Note: the PDK is modified. The flow below ran on ASAP7 with modified .lib files, in which the cells' delays, pin capacitances and power were randomly rescaled. The results are therefore not those of the original ASAP7. The other PDK files (.lef, .gds, wire RC) are unchanged.

==> src/rtl/sweep_acq_pkg.sv <==
`default_nettype none
// ---------------------------------------------------------------------------
//  sweep_acq_pkg
//  Shared types and constants for the sweep acquisition sequencer.
//  Rev 1.0 - initial release
// ---------------------------------------------------------------------------
package sweep_acq_pkg;

  localparam int          C_DAC_WIDTH   = 10;
  localparam logic [15:0] C_PKG_TRAILER = 16'hA5A5;
  localparam logic [5:0]  C_HEADER_TAG  = 6'b101010;
  localparam logic [15:0] C_END_WORD    = 16'hFFFF;

  typedef enum logic [3:0] {
    S_IDLE      = 4'd0,
    S_LOAD      = 4'd1,
    S_CFG_PULSE = 4'd2,
    S_WAIT_CFG  = 4'd3,
    S_HEADER    = 4'd4,
    S_ACQ       = 4'd5,
    S_NEXT      = 4'd6,
    S_END_MARK  = 4'd7,
    S_DONE      = 4'd8
  } seqState_t;

  // Per-step header word: tag in the upper bits, DAC value in the lower bits.
  function automatic logic [15:0] fmtHeader(input logic [5:0] tag,
                                            input logic [C_DAC_WIDTH-1:0] dac);
    return {tag, dac};
  endfunction

endpackage
`default_nettype wire

==> src/rtl/sweep_acq_sequencer_if.sv <==
`default_nettype none
// ---------------------------------------------------------------------------
//  sweep_acq_sequencer_if
//  Control, configuration-handshake and data signals of the sweep sequencer.
//  Rev 1.0 - initial release
// ---------------------------------------------------------------------------
interface sweep_acq_sequencer_if;
  import sweep_acq_pkg::*;

  logic                   SweepStart;
  logic                   SweepStop;
  logic [C_DAC_WIDTH-1:0] StartDAC;
  logic [C_DAC_WIDTH-1:0] EndDAC;
  logic [15:0]            MaxPackageNumber;
  logic [C_DAC_WIDTH-1:0] OutDAC0;
  logic                   LoadSCParameters;
  logic                   MicrorocConfigDone;
  logic                   SingleACQStart;
  logic [15:0]            ParallelData;
  logic                   ParallelData_en;
  logic                   UsbDataFifoFull;
  logic [15:0]            SweepACQData;
  logic                   SweepACQData_en;
  logic                   SweepTestDone;
  logic                   Overflow;

  // Sequencer side
  modport master (
    input  SweepStart, SweepStop, StartDAC, EndDAC, MaxPackageNumber,
           MicrorocConfigDone, ParallelData, ParallelData_en, UsbDataFifoFull,
    output OutDAC0, LoadSCParameters, SingleACQStart, SweepACQData,
           SweepACQData_en, SweepTestDone, Overflow
  );

  // Environment side (control source, config/ACQ logic, USB FIFO)
  modport slave (
    output SweepStart, SweepStop, StartDAC, EndDAC, MaxPackageNumber,
           MicrorocConfigDone, ParallelData, ParallelData_en, UsbDataFifoFull,
    input  OutDAC0, LoadSCParameters, SingleACQStart, SweepACQData,
           SweepACQData_en, SweepTestDone, Overflow
  );

endinterface
`default_nettype wire

==> src/rtl/sweep_acq_sequencer.sv <==
`default_nettype none
// ---------------------------------------------------------------------------
//  sweep_acq_sequencer
//  Steps DAC0 from StartDAC to EndDAC; per step reloads slow control, writes
//  a header, forwards one acquisition of MaxPackageNumber packages to the USB
//  FIFO, and closes the sweep with an end word and a done pulse.
//  Rev 1.0 - initial release
// ---------------------------------------------------------------------------
module sweep_acq_sequencer #(
  parameter int          DAC_WIDTH   = sweep_acq_pkg::C_DAC_WIDTH,
  parameter logic [15:0] PKG_TRAILER = sweep_acq_pkg::C_PKG_TRAILER,
  parameter logic [5:0]  HEADER_TAG  = sweep_acq_pkg::C_HEADER_TAG,
  parameter logic [15:0] END_WORD    = sweep_acq_pkg::C_END_WORD
) (
  input  wire logic             Clk,
  input  wire logic             reset,
  sweep_acq_sequencer_if.master bus
);
  import sweep_acq_pkg::*;

  seqState_t            r_state;
  seqState_t            w_nextState;

  logic [DAC_WIDTH-1:0] r_curDac;
  logic [DAC_WIDTH-1:0] r_outDac;
  logic [DAC_WIDTH-1:0] r_endDac;
  logic                 r_dirUp;
  logic [15:0]          r_maxPkg;
  logic [15:0]          r_pkgCnt;

  logic                 r_loadSc;
  logic                 r_acqStart;
  logic                 r_done;
  logic                 r_overflow;
  logic [15:0]          r_data;
  logic                 r_dataEn;

  logic                 w_abort;
  logic                 w_fwd;
  logic                 w_trailer;
  logic                 w_lastPkg;
  logic                 w_wrHeader;
  logic                 w_wrEnd;
  logic                 w_stepDac;

  // State register
  always_ff @(posedge Clk or posedge reset) begin
    if (reset) r_state <= S_IDLE;
    else       r_state <= w_nextState;
  end

  // Next-state decode and per-cycle action strobes
  always_comb begin
    w_nextState = r_state;
    w_wrHeader  = 1'b0;
    w_wrEnd     = 1'b0;
    w_stepDac   = 1'b0;
    // END_MARK/DONE are already terminating, so a stop there changes nothing.
    w_abort     = bus.SweepStop && (r_state != S_IDLE) &&
                  (r_state != S_END_MARK) && (r_state != S_DONE);
    // A word presented in the same cycle as a stop is still forwarded.
    w_fwd       = (r_state == S_ACQ) && bus.ParallelData_en;
    w_trailer   = w_fwd && (bus.ParallelData == PKG_TRAILER);
    w_lastPkg   = w_trailer && ((r_pkgCnt + 16'd1) == r_maxPkg);
    case (r_state)
      S_IDLE:      if (bus.SweepStart) w_nextState = S_LOAD;
      S_LOAD:      w_nextState = S_CFG_PULSE;
      S_CFG_PULSE: w_nextState = S_WAIT_CFG;
      S_WAIT_CFG:  if (bus.MicrorocConfigDone) w_nextState = S_HEADER;
      S_HEADER: begin
        if (!bus.UsbDataFifoFull) begin
          w_wrHeader  = 1'b1;
          w_nextState = (r_maxPkg == 16'd0) ? S_NEXT : S_ACQ;
        end
      end
      S_ACQ:       if (w_lastPkg) w_nextState = S_NEXT;
      S_NEXT: begin
        // Equality test before stepping keeps the DAC from wrapping.
        if (r_outDac == r_endDac) begin
          w_nextState = S_END_MARK;
        end else begin
          w_stepDac   = 1'b1;
          w_nextState = S_LOAD;
        end
      end
      S_END_MARK: begin
        if (!bus.UsbDataFifoFull) begin
          w_wrEnd     = 1'b1;
          w_nextState = S_DONE;
        end
      end
      S_DONE:      w_nextState = S_IDLE;
      default:     w_nextState = S_IDLE;
    endcase
    if (w_abort) begin
      w_nextState = S_END_MARK;
      w_wrHeader  = 1'b0;
      w_stepDac   = 1'b0;
    end
  end

  // Sweep parameters, DAC stepping, package counting and registered outputs
  always_ff @(posedge Clk or posedge reset) begin
    if (reset) begin
      r_curDac   <= '0;
      r_outDac   <= '0;
      r_endDac   <= '0;
      r_dirUp    <= 1'b0;
      r_maxPkg   <= '0;
      r_pkgCnt   <= '0;
      r_loadSc   <= 1'b0;
      r_acqStart <= 1'b0;
      r_done     <= 1'b0;
      r_overflow <= 1'b0;
      r_data     <= '0;
      r_dataEn   <= 1'b0;
    end else begin
      r_loadSc   <= (r_state == S_CFG_PULSE);
      r_done     <= (r_state == S_DONE);
      r_acqStart <= (w_nextState == S_ACQ);
      r_dataEn   <= 1'b0;

      if ((r_state == S_IDLE) && bus.SweepStart) begin
        r_curDac   <= bus.StartDAC;
        r_endDac   <= bus.EndDAC;
        r_maxPkg   <= bus.MaxPackageNumber;
        r_dirUp    <= (bus.StartDAC <= bus.EndDAC);
        r_overflow <= 1'b0;
      end

      if (r_state == S_LOAD) r_outDac <= r_curDac;

      if (w_stepDac) begin
        r_curDac <= r_dirUp ? (r_outDac + DAC_WIDTH'(1)) : (r_outDac - DAC_WIDTH'(1));
      end

      // Header/end word and data are mutually exclusive by state.
      if (w_wrHeader) begin
        r_data   <= fmtHeader(HEADER_TAG, r_outDac);
        r_dataEn <= 1'b1;
      end else if (w_wrEnd) begin
        r_data   <= END_WORD;
        r_dataEn <= 1'b1;
      end else if (w_fwd) begin
        if (bus.UsbDataFifoFull) begin
          r_overflow <= 1'b1;
        end else begin
          r_data   <= bus.ParallelData;
          r_dataEn <= 1'b1;
        end
      end

      // Dropped trailers still count towards the package total.
      if ((r_state != S_ACQ) || w_lastPkg) r_pkgCnt <= '0;
      else if (w_trailer)                  r_pkgCnt <= r_pkgCnt + 16'd1;
    end
  end

  assign bus.OutDAC0          = r_outDac;
  assign bus.LoadSCParameters = r_loadSc;
  assign bus.SingleACQStart   = r_acqStart;
  assign bus.SweepACQData     = r_data;
  assign bus.SweepACQData_en  = r_dataEn;
  assign bus.SweepTestDone    = r_done;
  assign bus.Overflow         = r_overflow;

endmodule
`default_nettype wire

==> src/flat_wrapper.sv <==
// flat-port wrapper written by rule: the top's interface ports become plain ports
module sweep_acq_sequencer_flat import sweep_acq_pkg::*;
#(
  parameter int          DAC_WIDTH   = sweep_acq_pkg::C_DAC_WIDTH,
  parameter logic [15:0] PKG_TRAILER = sweep_acq_pkg::C_PKG_TRAILER,
  parameter logic [5:0]  HEADER_TAG  = sweep_acq_pkg::C_HEADER_TAG,
  parameter logic [15:0] END_WORD    = sweep_acq_pkg::C_END_WORD
)
  (Clk, reset, bus_SweepStart, bus_SweepStop, bus_StartDAC, bus_EndDAC, bus_MaxPackageNumber, bus_MicrorocConfigDone, bus_ParallelData, bus_ParallelData_en, bus_UsbDataFifoFull, bus_OutDAC0, bus_LoadSCParameters, bus_SingleACQStart, bus_SweepACQData, bus_SweepACQData_en, bus_SweepTestDone, bus_Overflow);
  sweep_acq_sequencer_if bus_i ();
  input  wire logic Clk;
  input  wire logic reset;
  input wire logic [$bits(bus_i.SweepStart)-1:0] bus_SweepStart;
  input wire logic [$bits(bus_i.SweepStop)-1:0] bus_SweepStop;
  input wire logic [$bits(bus_i.StartDAC)-1:0] bus_StartDAC;
  input wire logic [$bits(bus_i.EndDAC)-1:0] bus_EndDAC;
  input wire logic [$bits(bus_i.MaxPackageNumber)-1:0] bus_MaxPackageNumber;
  input wire logic [$bits(bus_i.MicrorocConfigDone)-1:0] bus_MicrorocConfigDone;
  input wire logic [$bits(bus_i.ParallelData)-1:0] bus_ParallelData;
  input wire logic [$bits(bus_i.ParallelData_en)-1:0] bus_ParallelData_en;
  input wire logic [$bits(bus_i.UsbDataFifoFull)-1:0] bus_UsbDataFifoFull;
  output wire logic [$bits(bus_i.OutDAC0)-1:0] bus_OutDAC0;
  output wire logic [$bits(bus_i.LoadSCParameters)-1:0] bus_LoadSCParameters;
  output wire logic [$bits(bus_i.SingleACQStart)-1:0] bus_SingleACQStart;
  output wire logic [$bits(bus_i.SweepACQData)-1:0] bus_SweepACQData;
  output wire logic [$bits(bus_i.SweepACQData_en)-1:0] bus_SweepACQData_en;
  output wire logic [$bits(bus_i.SweepTestDone)-1:0] bus_SweepTestDone;
  output wire logic [$bits(bus_i.Overflow)-1:0] bus_Overflow;
  assign bus_i.SweepStart = bus_SweepStart;
  assign bus_i.SweepStop = bus_SweepStop;
  assign bus_i.StartDAC = bus_StartDAC;
  assign bus_i.EndDAC = bus_EndDAC;
  assign bus_i.MaxPackageNumber = bus_MaxPackageNumber;
  assign bus_i.MicrorocConfigDone = bus_MicrorocConfigDone;
  assign bus_i.ParallelData = bus_ParallelData;
  assign bus_i.ParallelData_en = bus_ParallelData_en;
  assign bus_i.UsbDataFifoFull = bus_UsbDataFifoFull;
  assign bus_OutDAC0 = bus_i.OutDAC0;
  assign bus_LoadSCParameters = bus_i.LoadSCParameters;
  assign bus_SingleACQStart = bus_i.SingleACQStart;
  assign bus_SweepACQData = bus_i.SweepACQData;
  assign bus_SweepACQData_en = bus_i.SweepACQData_en;
  assign bus_SweepTestDone = bus_i.SweepTestDone;
  assign bus_Overflow = bus_i.Overflow;
  sweep_acq_sequencer #(.DAC_WIDTH(DAC_WIDTH), .PKG_TRAILER(PKG_TRAILER), .HEADER_TAG(HEADER_TAG), .END_WORD(END_WORD)) u_core (.Clk(Clk), .reset(reset), .bus(bus_i));
endmodule
==> config.mk <==
export PLATFORM = asap7
export DESIGN_NAME = sweep_acq_sequencer_flat
export DESIGN_NICKNAME = d
export VERILOG_FILES = /design/src/rtl/sweep_acq_pkg.sv /design/src/rtl/sweep_acq_sequencer_if.sv /design/src/rtl/sweep_acq_sequencer.sv /design/src/flat_wrapper.sv
export SDC_FILE = /design/constraint.sdc
export NUM_CORES = 1
export LEC_CHECK = 0
export BUFFER_PORTS_ARGS = -buffer_cell BUFx2_ASAP7_75t_R
export CORE_MARGIN = 1.5
export CORE_UTILIZATION = 40
export CORNER = TC
export DETAILED_ROUTE_END_ITERATION = 10
export PLACE_DENSITY_LB_ADDON = 0.12
export SETUP_SLACK_MARGIN = 50.0
export SYNTH_ARGS = -nofsm -noshare
export SYNTH_HDL_FRONTEND = slang
export SYNTH_SLANG_ARGS = --single-unit
export TC_NLDM_LIB_FILES = /design/modified/asap7sc7p5t_AO_RVT_TT_nldm_211120.lib /design/modified/asap7sc7p5t_INVBUF_RVT_TT_nldm_220122.lib /design/modified/asap7sc7p5t_OA_RVT_TT_nldm_211120.lib /design/modified/asap7sc7p5t_SIMPLE_RVT_TT_nldm_211120.lib /design/modified/asap7sc7p5t_SEQ_RVT_TT_nldm_220123.lib
==> constraint.sdc <==
# times in ps, capacitances in fF
create_clock -name Clk -period 270 [get_ports Clk]
set_clock_uncertainty 10 [all_clocks]
set_input_delay 27 -clock Clk [delete_from_list [all_inputs] [get_ports Clk]]
set_output_delay 27 -clock Clk [all_outputs]
set_load 2 [all_outputs]
==> asap7_excerpts/config.mk <==
# From asap7/config.mk (excerpt)
# A value set with ?= is a default, which the design's own settings replace.
export DONT_USE_CELLS          = *x1p*_ASAP7* *xp*_ASAP7*
export DONT_USE_CELLS          += SDF* ICG*
export IO_PLACER_H             ?= M4
export IO_PLACER_V             ?= M5
export MIN_ROUTING_LAYER       ?= M2
export MIN_CLK_ROUTING_LAYER   ?= M4
export MAX_ROUTING_LAYER       ?= M7
==> asap7_excerpts/tech.lef <==
# From asap7/lef/asap7_tech_1x_201209.lef (excerpt)
LAYER M1
  TYPE ROUTING ;
  DIRECTION VERTICAL ;
  PITCH 0.036 ;
  WIDTH 0.018 ;
END M1
LAYER M2
  TYPE ROUTING ;
  DIRECTION HORIZONTAL ;
  WIDTH 0.018 ;
  PITCH 0.045 0.036 ;
END M2
LAYER M3
  TYPE ROUTING ;
  DIRECTION VERTICAL ;
  PITCH 0.036 ;
  WIDTH 0.018 ;
END M3
LAYER M4
  TYPE ROUTING ;
  DIRECTION HORIZONTAL ;
  PITCH 0.048 ;
  WIDTH 0.024 ;
END M4
LAYER M5
  TYPE ROUTING ;
  DIRECTION VERTICAL ;
  PITCH 0.048 ;
  WIDTH 0.024 ;
END M5
LAYER M6
  TYPE ROUTING ;
  DIRECTION HORIZONTAL ;
  PITCH 0.064 ;
  WIDTH 0.032 ;
END M6
LAYER M7
  TYPE ROUTING ;
  DIRECTION VERTICAL ;
  PITCH 0.064 ;
  WIDTH 0.032 ;
  TYPE ROUTING ;
  DIRECTION VERTICAL ;
END M7
# From asap7/lef/asap7sc7p5t_28_R_1x_220121a.lef (excerpt)
SITE asap7sc7p5t
  CLASS CORE ;
  SIZE 0.054 BY 0.270 ;
END asap7sc7p5t
==> asap7_excerpts/setRC.tcl <==
# From asap7/setRC.tcl (excerpt)
# Resistance in kohm and capacitance in fF, per um of wire. Final timing uses extracted values instead.
set_layer_rc -layer M2 -resistance 4.62311E-02 -capacitance 1.84542E-01
set_layer_rc -layer M3 -resistance 3.63251E-02 -capacitance 1.53955E-01
set_layer_rc -layer M4 -resistance 2.03083E-02 -capacitance 1.89434E-01
set_layer_rc -layer M5 -resistance 1.93005E-02 -capacitance 1.71593E-01
set_layer_rc -layer M6 -resistance 1.18619E-02 -capacitance 1.76146E-01
set_layer_rc -layer M7 -resistance 1.25311E-02 -capacitance 1.47030E-01
set_wire_rc -signal -resistance 3.23151E-02 -capacitance 1.73323E-01
set_wire_rc -clock -resistance 5.13971E-02 -capacitance 1.44549E-01
==> asap7_excerpts/modified/cells.lib <==
/* modified .lib (not the original values) */
/* Excerpt of the modified library that the flow read. It holds, for a selection of cell families,
   the type with the most instances after synthesis of run 1. Some cells of the worst setup path
   after layout of run 1 are included. Some of that path's arcs have their delay table, with only
   the index points near the path's slews and loads. Of an arc's conditions, only those that set its
   delay on the path are kept. The other tables are samples, cut to their first index points. All
   files have the units and conditions of the first. Everything else is left out. */
/* /design/modified/asap7sc7p5t_AO_RVT_TT_nldm_211120.lib (modified) */
library (asap7sc7p5t_AO_RVT_TT_nldm_211120) {
  delay_model : table_lookup;
  capacitive_load_unit (1,ff);
  leakage_power_unit : "1pW";
  time_unit : "1ps";
  voltage_unit : "1V";
  nom_voltage : 0.7;
  lu_table_template (delay_template_7x7_x1) {
    variable_1 : input_net_transition;
    variable_2 : total_output_net_capacitance;
  }
  cell (AO21x1_ASAP7_75t_R) {
    area : 0.08748;
    leakage_power () {
      value : 88.5731;
    }
    pin (Y) {
      direction : output;
      function : "(A1 * A2) + (B)";
      timing () {
        related_pin : "A1";
        timing_sense : positive_unate;
        timing_type : combinational;
        cell_rise (delay_template_7x7_x1) {
          index_1 ("5, 10");
          index_2 ("0.72, 1.44, 2.88");
          values ( \
            "15.6505, 18.7223, 24.3041", \
            "16.6904, 19.7607, 25.3374" \
          );
        }
      }
    }
    pin (A1) {
      direction : input;
      capacitance : 0.505983;
    }
    pin (A2) {
      direction : input;
      capacitance : 0.518718;
    }
    pin (B) {
      direction : input;
      capacitance : 0.519371;
    }
  }
}
/* /design/modified/asap7sc7p5t_INVBUF_RVT_TT_nldm_220122.lib (modified) */
library (asap7sc7p5t_INVBUF_RVT_TT_nldm_211120) {
  lu_table_template (delay_template_7x7_x1) {
    variable_1 : input_net_transition;
    variable_2 : total_output_net_capacitance;
  }
  cell (BUFx2_ASAP7_75t_R) {
    area : 0.0729;
    leakage_power () {
      value : 115.962;
    }
    pin (Y) {
      direction : output;
      function : "A";
    }
    pin (A) {
      direction : input;
      capacitance : 0.694563;
    }
  }
  cell (BUFx6f_ASAP7_75t_R) {
    area : 0.1458;
    pin (Y) {
      direction : output;
      function : "A";
      timing () {
        related_pin : "A";
        timing_sense : positive_unate;
        timing_type : combinational;
        cell_rise (delay_template_7x7_x1) {
          index_1 ("20, 40");
          index_2 ("2.88, 5.76, 11.52");
          values ( \
            "20.5145, 23.0175, 27.428", \
            "25.6987, 28.2783, 32.7373" \
          );
        }
      }
    }
    pin (A) {
      direction : input;
      capacitance : 1.56373;
    }
  }
  cell (INVx1_ASAP7_75t_R) {
    area : 0.04374;
    leakage_power () {
      value : 28.1373;
    }
    pin (Y) {
      direction : output;
      function : "!A";
      timing () {
        related_pin : "A";
        timing_sense : negative_unate;
        timing_type : combinational;
        cell_rise (delay_template_7x7_x1) {
          index_1 ("5, 10");
          index_2 ("0.72, 1.44");
          values ( \
            "4.48965, 6.39681", \
            "5.65458, 7.55034" \
          );
        }
      }
    }
    pin (A) {
      direction : input;
      capacitance : 0.595131;
    }
  }
}
/* /design/modified/asap7sc7p5t_OA_RVT_TT_nldm_211120.lib (modified) */
library (asap7sc7p5t_OA_RVT_TT_nldm_211120) {
  lu_table_template (delay_template_7x7_x1) {
    variable_1 : input_net_transition;
    variable_2 : total_output_net_capacitance;
  }
  power_lut_template (power_template_7x7_x1) {
    variable_1 : input_transition_time;
    variable_2 : total_output_net_capacitance;
  }
  cell (OA211x2_ASAP7_75t_R) {
    area : 0.11664;
    pin (Y) {
      direction : output;
      function : "(A1 * B * C) + (A2 * B * C)";
      timing () {
        related_pin : "B";
        timing_sense : positive_unate;
        timing_type : combinational;
        when : "(A1 * A2 * C)";
        cell_fall (delay_template_7x7_x1) {
          index_1 ("10, 20");
          index_2 ("1.44, 2.88");
          values ( \
            "35.362, 39.243", \
            "38.5304, 42.3926" \
          );
        }
      }
    }
    pin (A1) {
      direction : input;
      capacitance : 0.434402;
    }
    pin (A2) {
      direction : input;
      capacitance : 0.460048;
    }
    pin (B) {
      direction : input;
      capacitance : 0.350493;
    }
    pin (C) {
      direction : input;
      capacitance : 0.359964;
    }
  }
  cell (OA21x2_ASAP7_75t_R) {
    area : 0.10206;
    leakage_power () {
      value : 140.479;
    }
    pin (Y) {
      direction : output;
      function : "(A1 * B) + (A2 * B)";
      internal_power () {
        related_pin : "B";
        when : "(!A1 * A2)";
        rise_power (power_template_7x7_x1) {
          index_1 ("5, 10");
          index_2 ("1.44, 2.88, 5.76");
          values ( \
            "0.102979, 0.107956, 0.113005", \
            "0.100784, 0.10561, 0.110788" \
          );
        }
      }
    }
    pin (A1) {
      direction : input;
      capacitance : 0.493669;
    }
    pin (A2) {
      direction : input;
      capacitance : 0.520553;
    }
    pin (B) {
      direction : input;
      capacitance : 0.509662;
    }
  }
}
/* /design/modified/asap7sc7p5t_SIMPLE_RVT_TT_nldm_211120.lib (modified) */
library (asap7sc7p5t_SIMPLE_RVT_TT_nldm_211120) {
  lu_table_template (delay_template_7x7_x1) {
    variable_1 : input_net_transition;
    variable_2 : total_output_net_capacitance;
  }
  power_lut_template (power_template_7x7_x1) {
    variable_1 : input_transition_time;
    variable_2 : total_output_net_capacitance;
  }
  cell (AND4x1_ASAP7_75t_R) {
    area : 0.10206;
    leakage_power () {
      value : 55.2767;
    }
    pin (Y) {
      direction : output;
      function : "(A * B * C * D)";
      timing () {
        related_pin : "B";
        timing_sense : positive_unate;
        timing_type : combinational;
        cell_rise (delay_template_7x7_x1) {
          index_1 ("20, 40, 80");
          index_2 ("0.72, 1.44");
          values ( \
            "23.7469, 26.8971", \
            "27.0829, 30.2702", \
            "31.9513, 35.2137" \
          );
        }
      }
    }
    pin (A) {
      direction : input;
      capacitance : 0.725436;
    }
    pin (B) {
      direction : input;
      capacitance : 0.674076;
    }
    pin (C) {
      direction : input;
      capacitance : 0.670151;
    }
    pin (D) {
      direction : input;
      capacitance : 0.69269;
    }
  }
  cell (MAJx2_ASAP7_75t_R) {
    area : 0.13122;
    leakage_power () {
      value : 129.783;
    }
    pin (Y) {
      direction : output;
      function : "(A * B) + (A * C) + (B * C)";
      timing () {
        related_pin : "A";
        timing_sense : positive_unate;
        timing_type : combinational;
        cell_rise (delay_template_7x7_x1) {
          index_1 ("5, 10, 20");
          index_2 ("1.44, 2.88");
          values ( \
            "21.5884, 25.4192", \
            "23.058, 26.8812", \
            "26.2804, 30.0887" \
          );
        }
      }
    }
    pin (A) {
      direction : input;
      capacitance : 0.699213;
    }
    pin (B) {
      direction : input;
      capacitance : 1.31942;
    }
    pin (C) {
      direction : input;
      capacitance : 1.12204;
    }
  }
  cell (NAND2x1_ASAP7_75t_R) {
    area : 0.08748;
    leakage_power () {
      value : 39.2313;
    }
    pin (Y) {
      direction : output;
      function : "(!A) + (!B)";
      timing () {
        related_pin : "A";
        timing_sense : negative_unate;
        timing_type : combinational;
        cell_rise (delay_template_7x7_x1) {
          index_1 ("5, 10");
          index_2 ("0.72, 1.44, 2.88");
          values ( \
            "10.5846, 13.6081, 19.5053", \
            "12.3343, 15.4571, 21.3345" \
          );
        }
      }
      internal_power () {
        related_pin : "B";
        rise_power (power_template_7x7_x1) {
          index_1 ("5, 10, 20");
          index_2 ("0.72, 1.44");
          values ( \
            "0.122154, 0.127013", \
            "0.117348, 0.121155", \
            "0.112594, 0.115491" \
          );
        }
      }
    }
    pin (A) {
      direction : input;
      capacitance : 0.871361;
    }
    pin (B) {
      direction : input;
      capacitance : 0.871491;
    }
  }
  cell (NOR2x1_ASAP7_75t_R) {
    area : 0.08748;
    leakage_power () {
      value : 68.9328;
    }
    pin (Y) {
      direction : output;
      function : "(!A * !B)";
      timing () {
        related_pin : "A";
        timing_sense : negative_unate;
        timing_type : combinational;
        cell_rise (delay_template_7x7_x1) {
          index_1 ("10, 20, 40");
          index_2 ("0.72, 1.44, 2.88");
          values ( \
            "9.15863, 11.5601, 16.2783", \
            "11.186, 13.8582, 18.6017", \
            "13.8894, 17.1083, 22.7012" \
          );
        }
      }
    }
    pin (A) {
      direction : input;
      capacitance : 1.00136;
    }
    pin (B) {
      direction : input;
      capacitance : 1.01718;
    }
  }
  cell (OR3x1_ASAP7_75t_R) {
    area : 0.08748;
    leakage_power () {
      value : 86.9321;
    }
    pin (Y) {
      direction : output;
      function : "(A) + (B) + (C)";
      timing () {
        related_pin : "B";
        timing_sense : positive_unate;
        timing_type : combinational;
        cell_fall (delay_template_7x7_x1) {
          index_1 ("5, 10, 20, 40");
          index_2 ("1.44, 2.88");
          values ( \
            "18.6175, 22.1682", \
            "19.2937, 22.8564", \
            "20.7319, 24.2926", \
            "23.4463, 27.0362" \
          );
        }
      }
    }
    pin (A) {
      direction : input;
      capacitance : 0.739386;
    }
    pin (B) {
      direction : input;
      capacitance : 0.691328;
    }
    pin (C) {
      direction : input;
      capacitance : 0.691685;
    }
  }
  cell (TIEHIx1_ASAP7_75t_R) {
    area : 0.04374;
    leakage_power () {
      value : 0.385807;
    }
    pin (H) {
      direction : output;
      function : "1";
    }
  }
  cell (XNOR2x2_ASAP7_75t_R) {
    area : 0.16038;
    leakage_power () {
      value : 104.076;
    }
    pin (Y) {
      direction : output;
      function : "(A * B) + (!A * !B)";
      timing () {
        related_pin : "A";
        timing_sense : positive_unate;
        timing_type : combinational;
        when : "B";
        cell_rise (delay_template_7x7_x1) {
          index_1 ("5, 10");
          index_2 ("1.44, 2.88, 5.76");
          values ( \
            "23.9082, 27.943, 34.8722", \
            "25.1688, 29.2031, 36.1336" \
          );
        }
      }
    }
    pin (A) {
      direction : input;
      capacitance : 0.855936;
    }
    pin (B) {
      direction : input;
      capacitance : 0.827506;
    }
  }
}
/* /design/modified/asap7sc7p5t_SEQ_RVT_TT_nldm_220123.lib (modified) */
library (asap7sc7p5t_SEQ_RVT_TT_nldm_220123) {
  lu_table_template (delay_template_7x7) {
    variable_1 : input_net_transition;
    variable_2 : total_output_net_capacitance;
  }
  power_lut_template (passive_power_template_7x1) {
    variable_1 : input_transition_time;
  }
  cell (DFFASRHQNx1_ASAP7_75t_R) {
    area : 0.37908;
    leakage_power () {
      value : 193.332;
    }
    pin (QN) {
      direction : output;
      function : "IQN";
      timing () {
        related_pin : "CLK";
        timing_sense : non_unate;
        timing_type : rising_edge;
        cell_fall (delay_template_7x7) {
          index_1 ("20, 40");
          index_2 ("2.88, 5.76");
          values ( \
            "42.6607, 50.5852", \
            "46.0046, 53.9315" \
          );
        }
      }
    }
    pin (CLK) {
      direction : input;
      capacitance : 0.476786;
      internal_power () {
        when : "(!D * !RESETN * !SETN * !QN)";
        rise_power (passive_power_template_7x1) {
          index_1 ("5, 10");
          values ( \
            "0.165549, 0.163747" \
          );
        }
      }
    }
    pin (D) {
      direction : input;
      capacitance : 0.578529;
    }
    pin (RESETN) {
      direction : input;
      capacitance : 0.761984;
    }
    pin (SETN) {
      direction : input;
      capacitance : 1.11183;
    }
    ff (IQN,IQNN) {
      clear : "!SETN";
      clocked_on : "CLK";
      next_state : "!D";
      preset : "!RESETN";
    }
  }
}
Results with the modified .lib:
### Cells and area after synthesis of run 1, for the excerpt's cell types

Cells by type
* DFFASRHQNx1: number 88, total area 33.359 um2
* INVx1: number 75, total area 3.280 um2
* NAND2x1: number 59, total area 5.161 um2
* OA21x2: number 52, total area 5.307 um2
* NOR2x1: number 24, total area 2.100 um2
* XNOR2x2: number 22, total area 3.528 um2
* BUFx2: number 21, total area 1.531 um2
* AND4x1: number 20, total area 2.041 um2
* OR3x1: number 20, total area 1.750 um2
* AO21x1: number 19, total area 1.662 um2
* OA211x2: number 14, total area 1.633 um2
* MAJx2: number 2, total area 0.262 um2
* BUFx6f: number 1, total area 0.146 um2
* TIEHIx1: number 1, total area 0.044 um2
* other types (25): number 143, total area 17.452 um2
* all cells: number 561, total area 79.257 um2

### Cell delays on the worst setup path of the routed design of run 1

Extracted parasitics: loads include the wires, and delays are computed at the effective capacitance, not at the whole load.

* path type: flip-flop to flip-flop
* clock arrival at the launching flip-flop: 71.1 ps

Arcs
* DFFASRHQNx1: arc CLK -> QN, edge in and out rise -> fall, input wire delay 0.0 ps, input transition 29.1 ps, fanout 4, output load 3.76 fF, arc delay 46.5 ps, arrival at the output 117.6 ps
* OR4x1: arc C -> Y, edge in and out fall -> fall, input wire delay 0.3 ps, input transition 26.8 ps, fanout 4, output load 3.40 fF, arc delay 31.6 ps, arrival at the output 149.5 ps
* OR4x2: arc D -> Y, edge in and out fall -> fall, input wire delay 0.4 ps, input transition 20.0 ps, fanout 5, output load 4.68 fF, arc delay 34.4 ps, arrival at the output 184.3 ps
* OR3x1: arc B -> Y, edge in and out fall -> fall, input wire delay 0.5 ps, input transition 18.5 ps, fanout 3, output load 2.18 fF, arc delay 22.3 ps, arrival at the output 207.1 ps
* OA211x2: arc B -> Y, edge in and out fall -> fall, input wire delay 0.1 ps, input transition 13.6 ps, fanout 1, output load 1.04 fF, arc delay 35.4 ps, arrival at the output 242.6 ps
* NOR2x1: arc A -> Y, edge in and out fall -> rise, input wire delay 0.1 ps, input transition 13.3 ps, fanout 1, output load 0.71 fF, arc delay 9.8 ps, arrival at the output 252.5 ps
* OR5x1: arc B -> Y, edge in and out rise -> rise, input wire delay 0.0 ps, input transition 10.1 ps, fanout 2, output load 3.29 fF, arc delay 17.8 ps, arrival at the output 270.3 ps
* BUFx6f: arc A -> Y, edge in and out rise -> rise, input wire delay 0.3 ps, input transition 20.6 ps, fanout 12, output load 10.13 fF, arc delay 25.7 ps, arrival at the output 296.4 ps
* AND4x1: arc B -> Y, edge in and out rise -> rise, input wire delay 1.6 ps, input transition 21.9 ps, fanout 1, output load 0.66 fF, arc delay 23.8 ps, arrival at the output 321.7 ps

* arrival: 321.8 ps
* required time: 319.4 ps
* setup slack: -2.4 ps

Results with the modified .lib:
==> results of run 1 <==
==> layer usage <==
metal / track usage / part of all wire
M5: 0.02694 / 0.049
M6: 0 / 0
M7: 0 / 0
M2: 0.1880 / 0.39
M4: 0.02216 / 0.079
M3: 0.1617 / 0.48
==> synth_stat cells (10+ instances only) <==
cell         number  share of area
AOI21x1          18          0.026
OA211x2          14          0.021
AND3x1           13          0.014
OR3x1            20          0.022
XOR2x2           18          0.036
XNOR2x2          22          0.045
OA21x2           52          0.067
INVx1            75          0.041
BUFx2            21          0.019
AO21x1           19          0.021
NAND2x1          59          0.065
OR2x2            10          0.011
NOR2x1           24          0.026
OAI21x1          10          0.015
OR4x1            16          0.021
AND4x1           20          0.026
DFFASRHQNx1      88           0.42
==> stage by stage <==
| stage | instances | setup slack (ps) | cell area [um2] | hold WS [ps] | TNS (ps) |
|---|---|---|---|---|---|
| 2_1_floorplan | 648 | -13.24 | 83.56 | 21.96 | -103.8 |
| 3_3_place_gp | 861 | 4.018 | 95.16 | 35.36 | 0 |
| 3_5_place_dp | 861 | 2.517 | 95.16 | 35.55 | 0 |
| 4_1_cts | 984 | -1.851 | 106.2 | 3.011 | -4.032 |
| 5_1_grt | 1001 | -8.015 | 109.7 | 0.4124 | -62.41 |
| 6_report | 1001 | -2.395 | 109.7 | 3.011 | -10.11 |
==> critical path: cells and delay by family, from the launching register on <==
family | cells | cell delay (ps)
AND/OR/NAND/NOR | 6 | 140
flip-flops | 1 | 46
AO/OA/AOI/OAI | 1 | 35
buffers and inverters | 1 | 26
==> state kept, by name, summed over array words and instances, names as in the netlist <==
register,count
u_core.bus.SweepACQData_en,1
u_core.r_endDac,10
u_core.bus.LoadSCParameters,1
u_core.bus.OutDAC0,10
u_core.bus.Overflow,1
u_core.bus.SweepTestDone,1
u_core.bus.SweepACQData,16
u_core.r_state,4
u_core.bus.SingleACQStart,1
u_core.r_dirUp,1
u_core.r_maxPkg,16
u_core.r_pkgCnt,16
u_core.r_curDac,10
==> where the power goes <==
group | leakage (uW) | internal, uW | switching (uW)
clock network | 0.00147 | 58.1 | 149
registers | 0.0105 | 354 | 143
logic | 0.0514 | 489 | 548
==> layout make-up <==
| cell class | count | area (um2) |
|---|---|---|
| sequential | 88 | 33.36 |
| tap | 102 | 2.974 |
| clock buffer | 11 | 1.152 |
| fill | 1064 | 83.59 |
| tie | 88 | 3.849 |
| multi-input combinational | 377 | 42.97 |
| clock inverter | 5 | 0.4666 |
| inverter | 75 | 3.412 |
| timing repair buffer | 255 | 21.56 |
==> final timing paths <==
kind / startpoint / to / slack (ps) / depth (start not counted)
setup / recovery: u_core.r_pkgCnt[3]$_DFFE_PP0P_ / u_core.r_pkgCnt[9]$_DFFE_PP0P_ / -2 / 8
hold / removal: bus_ParallelData[11] / u_core.bus.SweepACQData[11]$_DFFE_PP0P_ / 3 / 5
setup reg to reg: u_core.r_pkgCnt[3]$_DFFE_PP0P_ / u_core.r_pkgCnt[9]$_DFFE_PP0P_ / -2 / 8
hold reg to reg: u_core.bus.OutDAC0[9]$_DFFE_PP0P_ / u_core.bus.SweepACQData[9]$_DFFE_PP0P_ / 31 / 1
max in group asynchronous: reset / u_core.bus.OutDAC0[2]$_DFFE_PP0P_ / 164 / 5
min in group asynchronous: reset / u_core.r_maxPkg[0]$_DFFE_PP0P_ / 3 / 4
==> cell families (layout without fill, tap and decap cells) <==
logic type / count (synthesis) / in the layout / share of synthesized area
adders and majority gates: 3 / 3 / 0.005887
buffers and inverters: 98 / 346 / 0.06586
other: 1 / 88 / 0.0005519
AOI/OAI and AO/OA: 140 / 140 / 0.1979
DFF: 88 / 88 / 0.4209
and+or+nand+nor: 189 / 192 / 0.2235
xor gates and xnor gates: 42 / 42 / 0.08536
==> timing repair <==
item                                    in CTS  in global routing
endpoints found under the setup margin      76                 60
pin swaps                                   32                 47
cloned                                       3                  2
hold endpoints to repair                    78                  0
gates resized for setup                     33                 44
hold buffers                                91                  0
setup buffers                               13                 15
==> results by group, run 1 <==
Run status
  – Status: finished with violations
  – Failing checks: setup timing

Final layout
  – Final core occ: 0.5676
  – Antenna cells: 0
  – Nets: 954
  – Area Growth Syn to Fin: 38.47%
  – Most frequent cells in the layout: 177 x BUFx2, 88 x DFFASRHQNx1, 88 x TIEHIx1
  – Share of cells above drive strength 1: 0.5050
  – Commonest non-fill, non-tap cell in the layout: BUFx2

Min path
  – Hold crit path type: in2reg

Place
  – RD Place Congestion: 0.5616
  – IO buf count: 89
  – Post-DP HPWL: 1428 um

Global routing
  – Largest net degree at the start of global routing: 31
  – First-pass GRT wire length: between 3000 and 4000 um
  – GRT overflow: 0
  – Gr usage total: 0.08161
  – Vias in the first global route: 6,147

Detailed routing
  – Drt pass-1 iters: 3
  – DRT M2 WL: 768 um
  – Wire per inst: 1.961 um
  – Via count: 6,531
  – DR WL M4: roughly 160 um
  – Routed Antenna Nets: 0
  – DRC: 0
  – Vias per cell: about 6.5
  – DR iter-0 viols: 82
  – M3 Wirelength: 941 um
  – Total routed wirelength: 1963 um

Job
  – Max_cap viols: 0

Floorplan
  – Initial Utilization: 0.4100
  – Chip height: 17.08 um
  – Die ar.: just under 300 um2
  – Ports: 90
  – Total core area: 193.3 um2
  – Die Wd: roughly 17 um
  – # rows: about 50

Synthesis
  – Unique cell type count in the Yosys netlist: 39
  – Yosys warnings: 1
  – Ys flop type: DFFASRHQNx1
  – Mapped Cells: about 560
  – Asr flop ratio synth: 1.000
  – Post-synthesis sequential area ratio: 0.4209
  – Register bit count reported by yosys: 88
  – Avg Cell Area, Syn: between 0.1 and 0.15 um2
  – Cell area after synthesis: between 70 and 80 um2

Timing
  – Final-report max-slew violation count: 0
  – Setup Viol. Count Final: 6
  – Final period util: 1.009
  – RSZ-0062 raised after global routing: yes
  – Fin crit period: 272.4 ps
  – Hold Fails Final Rpt: 0
  – Worst Tran Pin Value: 91.27 ps
  – Setup WS post-layout: -2.395 ps
  – Max Freq: about 3700 MHz
  – Slew HR: 0.7148

Clock tree
  – Cts bufs inserted: 9
  – CTS tree: done
  – Clock Root Buffer: BUFx4
  – Clock transition at path regs: 30 ps
  – Depth of the CTS H-tree: 3
  – Worst-skew pair later-pin latency: 73 ps
  – CTS max path bufs: 2
  – CTS sink cnt: 88

Critical path
  – Worst EP arrival: 322 ps
  – Critical Path Sink Type: flip-flop
  – Critical path type: reg2reg
  – Crit-path slowest cell: DFFASRHQNx1
  – Crit-path cells: OR4x1 > OR4x2 > OR3x1 > OA211x2 > NOR2x1 > OR5x1 > BUFx6f > AND4x1
  – Slowest stage delay, CP: around 46 ps
  – Worst Setup Start Kind: flip-flop
  – Largest fanout on the critical path: 12
  – WP data required: 319 ps

Pwr
  – Leak: 0.06341 uW
  – Power Density: 15,860 mW/mm2
  – Pwr Total: ~1700 uW
  – VDD IR-drop max: approximately 4.6 mV
No activity file was read; power rests on OpenSTA's default activity.
==> inputs of run 2 (changes only) <==
- CORE_ASPECT_RATIO: default -> 1.2
Results with the modified .lib:
==> run 2 against run 1 <==
Compared with the run above: the flow still finishes with violations (setup timing); wire length rose by 1.5%; cell count rose by 0.90%; clock-buffer cell count unchanged; clock power decreased by 8%; setup slack got worse by 3.8 ps; global-route usage rose by 0.20 points; combinational power hardly changed; flip-flop and latch count stayed put.
==> results by group, run 2 (same netlist as run 1, synthesis figures left out) <==
Final layout
  – Area occupied by multi-input gates: 42.47 um2
  – FF/Latch Area: 33.36 um2
  – Nets: 954
  – Share of cells above drive strength 1: 0.4911
  – Most frequent cells in the layout: 179 x BUFx2, 88 x DFFASRHQNx1, 88 x TIEHIx1
  – Final core occ: 0.5609
  – Antenna cells: 0
  – Area Growth Syn to Fin: 36.94%
  – Number of fill cells: 1,043
  – Final instance area: 108.5 um2
  – Commonest non-fill, non-tap cell in the layout: BUFx2

Timing
  – Setup WS post-layout: -6.236 ps
  – Max Freq: 3620 MHz
  – Slew HR: 0.6447
  – RSZ-0062 raised after global routing: yes
  – Fin crit period: 276.2 ps
  – Worst hold slack: 6.480 ps
  – Hold Fails Final Rpt: 0
  – Final-report max-slew violation count: 0
  – Setup Viol. Count Final: 16
  – Worst Tran Pin Value: 113.7 ps
  – Final period util: 1.023

Global routing
  – Gr usage total: 0.08363
  – Grt M4 use: 0.01481
  – Largest net degree at the start of global routing: 38
  – GRT Max-Usage Layer: M3
  – GRT M2 Usage: 0.1725
  – Vias in the first global route: between 6,000 and 7,000
  – GRT M3 Usage: 0.1868
  – First-pass GRT wire length: approximately 3200 um
  – GRT overflow: 0

Critical path
  – Critical path type: reg2reg
  – Worst EP arrival: approximately 330 ps
  – Worst Setup Start Kind: flip-flop
  – WP data required: 326 ps
  – Critical Path Sink Type: flip-flop
  – R2r startpoint: u_core.r_pkgCnt[3]$_DFFE_PP0P_
  – Largest fanout on the critical path: 10
  – Worst setup startpoint: u_core.r_pkgCnt[3]$_DFFE_PP0P_

Floorplan
  – Chip height: about 18 um
  – # rows: 56
  – Die Wd: 15.85 um
  – Total core area: 193.5 um2
  – Initial Utilization: 0.4096
  – Ports: 90
  – Die ar.: 291.9 um2

Pwr
  – VDD IR-drop max: between 4 and 5 mV
  – Power Density: 15,580 mW/mm2
  – Pwr Total: 1691 uW
  – Leak: approximately 0.062 uW

Place
  – Post-DP HPWL: 1500 um
  – Area post-placement: 96.68 um2
  – IO buf count: 89
  – RD Place Congestion: about 0.55

Clock tree
  – Depth of the CTS H-tree: 3
  – Cts bufs inserted: 9
  – Worst-skew pair later-pin latency: slightly above 70 ps
  – CTS tree: done
  – Clock transition at path regs: 29 ps
  – CTS sink cnt: 88
  – Clock Root Buffer: BUFx4
  – CTS max path bufs: 2

Run status
  – Failing checks: setup timing
  – Status: finished with violations

Detailed routing
  – Vias per cell: 6.513
  – Drt pass-1 iters: 4
  – Routed Antenna Nets: 0
  – DR iter-0 viols: 181
  – Via count: 6,578
  – DRC: 0
  – Wire per inst: 1.972 um
  – Total routed wirelength: 1992 um

Min path
  – HP Start: bus_MaxPackageNumber[9]
  – Hold crit path type: in2reg

Job
  – Max_cap viols: 0
==> run 2: cell types whose count changed in the layout (fill, tap and decap cells not counted), sizes merged <==
cell / delta
INV: -1
==> run 2: metrics by stage <==
stage / setup slack (ps) / cells / TNS, ps
finish: -6.236 / 1010 / -53.02
global route: -9.603 / 1010 / -126.0
CTS: -4.307 / 1002 / -26.94
detailed placement: -1.797 / 885 / -4.940
global placement: 0.5111 / 885 / 0
floorplan: -13.24 / 648 / -103.8
==> run 2: where the power goes <==
part | switching, uW | internal (uW)
sequential | 132 | 354
combinational | 542 | 472
clock | 136 | 54.8
total | 810 | 881
==> run 2: worst max-delay path, cell delays in order, from the launching register on <==
cell	delay, ps
DFFASRHQNx1	46
OR4x1	31
OR4x2	35
XNOR2x1	25
OR3x1	18
AO32x1	25
OR5x1	30
BUFx6f	26
AO21x1	22
==> run 2: layout make-up <==
type                       count  area share
clock buffer                  11     0.01061
clock inverter                 4    0.002284
inverter                      75     0.03063
multi-input combinational    377      0.3913
sequential                    88      0.3074
tap                          112     0.03009
tie                           88     0.03546
timing repair buffer         255      0.1922
==> run 2: path summary, 6_finish.rpt <==
kind | endpoint | slack [ps] | cells past startpoint
min | u_core.r_maxPkg[9]$_DFFE_PP0P_ | 6 | 4
min reg2reg | u_core.bus.Overflow$_DFF_PP0_ | 35 | 2
max in group asynchronous | u_core.bus.SweepACQData[12]$_DFFE_PP0P_ | 143 | 5
max reg2reg | u_core.r_state[0]$_DFF_PP0_ | -6 | 8
min in group asynchronous | u_core.r_endDac[7]$_DFFE_PP0P_ | 12 | 4
max | u_core.r_state[0]$_DFF_PP0_ | -6 | 8
==> run 2: per-layer routing <==
metal / vias up / wire length [um]
M3: 349 / 1101
M2: 3650 / 669
M4: 83 / 130
M1: 2496 / -
M6: 0 / 0
M7: - / 0
M5: 0 / 91
==> run 2: what timing repair did <==
action,in CTS,in global routing
endpoints found under the hold margin,87,1
gates cloned,5,2
endpoints found under the setup margin,67,68
hold buffers,89,1
setup buffers,8,5
pin swaps,18,37
gates resized for setup,22,28
==> inputs of run 3 (changes only) <==
- ABC_AREA: default -> 1
Results with the modified .lib:
==> run 3 against run 2 <==
Compared with the run above: critical endpoint is now u_core.r_pkgCnt[10]$_DFFE_PP0P_; critical path type unchanged; flip-flop and latch count unchanged; largest power group unchanged; first-iteration DRC count is 7.2% lower; total power up 9.1%; largest cell class unchanged; the flow still finishes with violations (setup timing); wire length grew 9.8%.
==> results by group, run 3 <==
Pwr
  – Power Density: 15,630 mW/mm2
  – Internal power: a little over 900 uW
  – Net switching power: 925.6 uW
  – Seq pwr share: 0.273
  – Leak: between 0.06 and 0.07 uW
  – Pwr Total: 1845 uW
  – Switching part of the total: 0.5017
  – Logic pwr share: 0.614
  – VDD IR-drop max: 4.603 mV
  – Clock power share: 0.113

Synthesis
  – Synth area leader: DFFASRHQNx1
  – Asr flop ratio synth: 1.000
  – Simple logic cell fraction of the synthesized area: 0.3040
  – Largest family of logic cells by synthesized area: simple AND/OR/NAND/NOR gates
  – Mapped Cells: 703
  – Area share of the largest cell type after synthesis: 0.3774
  – Ys flop type: DFFASRHQNx1
  – Adder-Cell Fraction of Synth Area: 0.005279
  – Avg Cell Area, Syn: between 0.1 and 0.15 um2
  – Cell area after synthesis: 88.38 um2
  – Unique cell type count in the Yosys netlist: 37
  – Count leader, synth: NOR2x1
  – Xor/xnor share of the synthesized area: 0.04536
  – Commonest cells post-synth: 115 x NOR2x1, 113 x INVx1, 88 x DFFASRHQNx1
  – Post-synthesis sequential area ratio: 0.3774
  – Yosys warnings: 1
  – Register bit count reported by yosys: 88
  – Area contributors post-synth: DFFASRHQNx1 38%, NOR2x1 11%, AO21x1 5.6%, INVx1 5.6%, OR3x1 4.5%
  – Complex-gate fraction of the synthesized area: 0.1912

Final layout
  – Nets: between 1,000 and 1,500
  – Area Growth Syn to Fin: 33.54%
  – Final core occ: 0.5466
  – Antenna cells: 0
  – Commonest non-fill, non-tap cell in the layout: BUFx2
  – Share of cells above drive strength 1: 0.4054
  – Most frequent cells in the layout: 194 x BUFx2, 108 x NOR2x1, 98 x INVx1

Clock tree
  – Cts bufs inserted: 9
  – Worst-skew pair later-pin latency: 73 ps
  – CTS tree: done
  – Clock transition at path regs: about 29 ps
  – CTS sink cnt: 88
  – CTS max path bufs: 2
  – Depth of the CTS H-tree: 3
  – Clock Root Buffer: BUFx4

Place
  – RD Place Congestion: 0.5634
  – Pre-CTS setup slack: -13.25 ps
  – Post-DP HPWL: 1666 um
  – IO buf count: between 80 and 90

Run status
  – Failing checks: setup timing
  – Status: finished with violations

Floorplan
  – # rows: 59
  – Chip height: 19.28 um
  – Die ar.: 319.5 um2
  – Ports: 90
  – Total core area: between 200 and 250 um2
  – Die Wd: 16.57 um
  – Initial Utilization: 0.4093

Critical path
  – Crit-path leading delay family: simple AND/OR/NAND/NOR gates
  – Slowest stage delay, CP: 52 ps
  – Critical Path Sink Type: flip-flop
  – WP data required: roughly 320 ps
  – Largest fanout on the critical path: 5
  – Worst Setup Start Kind: flip-flop
  – Critical path type: reg2reg
  – Most used cell, CP: NOR2x1
  – Crit-path cells: NOR2x2 > NAND2x2 > BUFx3 > OR3x1 > AND3x1 > NOR2x1 > NOR2x1 > NAND2x1 > NOR3x1 > INVx2 > BUFx6f > AND4x1
  – Worst EP arrival: 334 ps
  – Crit-path slowest cell: DFFASRHQNx1
  – Worst path bufs/invs: 3

Global routing
  – GRT overflow: 0
  – Largest net degree at the start of global routing: 40
  – Gr usage total: 0.08151
  – Vias in the first global route: 6,975
  – First-pass GRT wire length: 3438 um

Detailed routing
  – Total routed wirelength: between 2000 and 2500 um
  – Via count: 7,331
  – DR iter-0 viols: 168
  – Drt pass-1 iters: 4
  – DRC: 0
  – Routed Antenna Nets: 0
  – Wire per inst: 1.896 um
  – Vias per cell: 6.353

Timing
  – Hold Fails Final Rpt: 0
  – Slew HR: 0.6689
  – Fin crit period: about 280 ps
  – Setup WS post-layout: -14.03 ps
  – Worst Tran Pin Value: 106.0 ps
  – Final-report max-slew violation count: 0
  – Setup Viol. Count Final: 17
  – Final period util: 1.052
  – Fin Setup TNS: -125.6 ps
  – Max Freq: 3521 MHz
  – Worst hold slack: a little over 4 ps
  – RSZ-0062 raised after global routing: yes

Min path
  – Hold crit path type: in2reg

Job
  – Max_cap viols: 0
==> run 3: final timing paths <==
check / from / end / slack [ps] / cells past startpoint
max: u_core.r_pkgCnt[0]$_DFFE_PP0P_ / u_core.r_pkgCnt[10]$_DFFE_PP0P_ / -14 / 12
min: bus_MaxPackageNumber[5] / u_core.r_maxPkg[5]$_DFFE_PP0P_ / 4 / 4
max reg2reg: u_core.r_pkgCnt[0]$_DFFE_PP0P_ / u_core.r_pkgCnt[10]$_DFFE_PP0P_ / -14 / 12
min reg2reg: u_core.r_curDac[3]$_DFFE_PP0P_ / u_core.r_curDac[3]$_DFFE_PP0P_ / 26 / 1
max in group asynchronous: reset / u_core.bus.OutDAC0[7]$_DFFE_PP0P_ / 155 / 5
min in group asynchronous: reset / u_core.bus.SweepACQData[10]$_DFFE_PP0P_ / 9 / 4
==> run 3: layout make-up <==
cell class / instances / area (um2)
well taps: 118 / 3.441
tie cells: 88 / 3.849
flip-flops and latches: 88 / 33.36
inverters: 114 / 5.263
repair buffers: 250 / 20.32
repair inverters: 1 / 0.07290
clock buffers: 11 / 1.152
clock inverters: 5 / 0.6707
multi-input cells: 479 / 49.89
fillers: 1190 / 97.89
==> run 3: per-stage QoR <==
| stage | cell area, um2 | instances |
|---|---|---|
| after floorplan | 93.25 | 790 |
| after global placement | 104.5 | 1009 |
| after detailed placement | 104.5 | 1009 |
| after CTS | 115.7 | 1132 |
| after global routing | 118.0 | 1154 |
| final | 118.0 | 1154 |
==> run 3: cells by family after synthesis <==
kind of cell	count (synthesis)
simple gates	291
compound gates	159
buf+inv	136
flops	88
xor+xnor	25
fa+ha+maj	3
other cells	1
==> run 3: timing repair <==
action	in CTS	in global routing
setup endpoints to repair	68	71
cloned	5	1
setup buffers	12	5
resized for setup	44	16
hold buffers	90	16
pin swaps	10	15
endpoints found under the hold margin	82	16
==> run 3: worst min-delay path, cell delays in order <==
cell and delay [ps]:
BUFx2 16, BUFx2 18, BUFx2 18, AO21x1 18
==> run 3: power by group through the flow <==
stage	Combinational [uW]	Sequential (uW)	Clock, uW
floorplan	852	487	0
global placement	999	517	0
detailed placement	1010	518	0
CTS	1100	508	212
global route	1190	517	223
finish	1130	504	208
==> run 3: routing by layer <==
layer / vias to the layer above / routed length, um / track usage
M5: 0 / 100 / 0.02689
M6: 0 / 0 / 0
M7: - / 0 / 0
M4: 84 / 119 / 0.01435
M1: 2858 / - / -
M2: 4059 / 805 / 0.1692
M3: 330 / 1161 / 0.1831
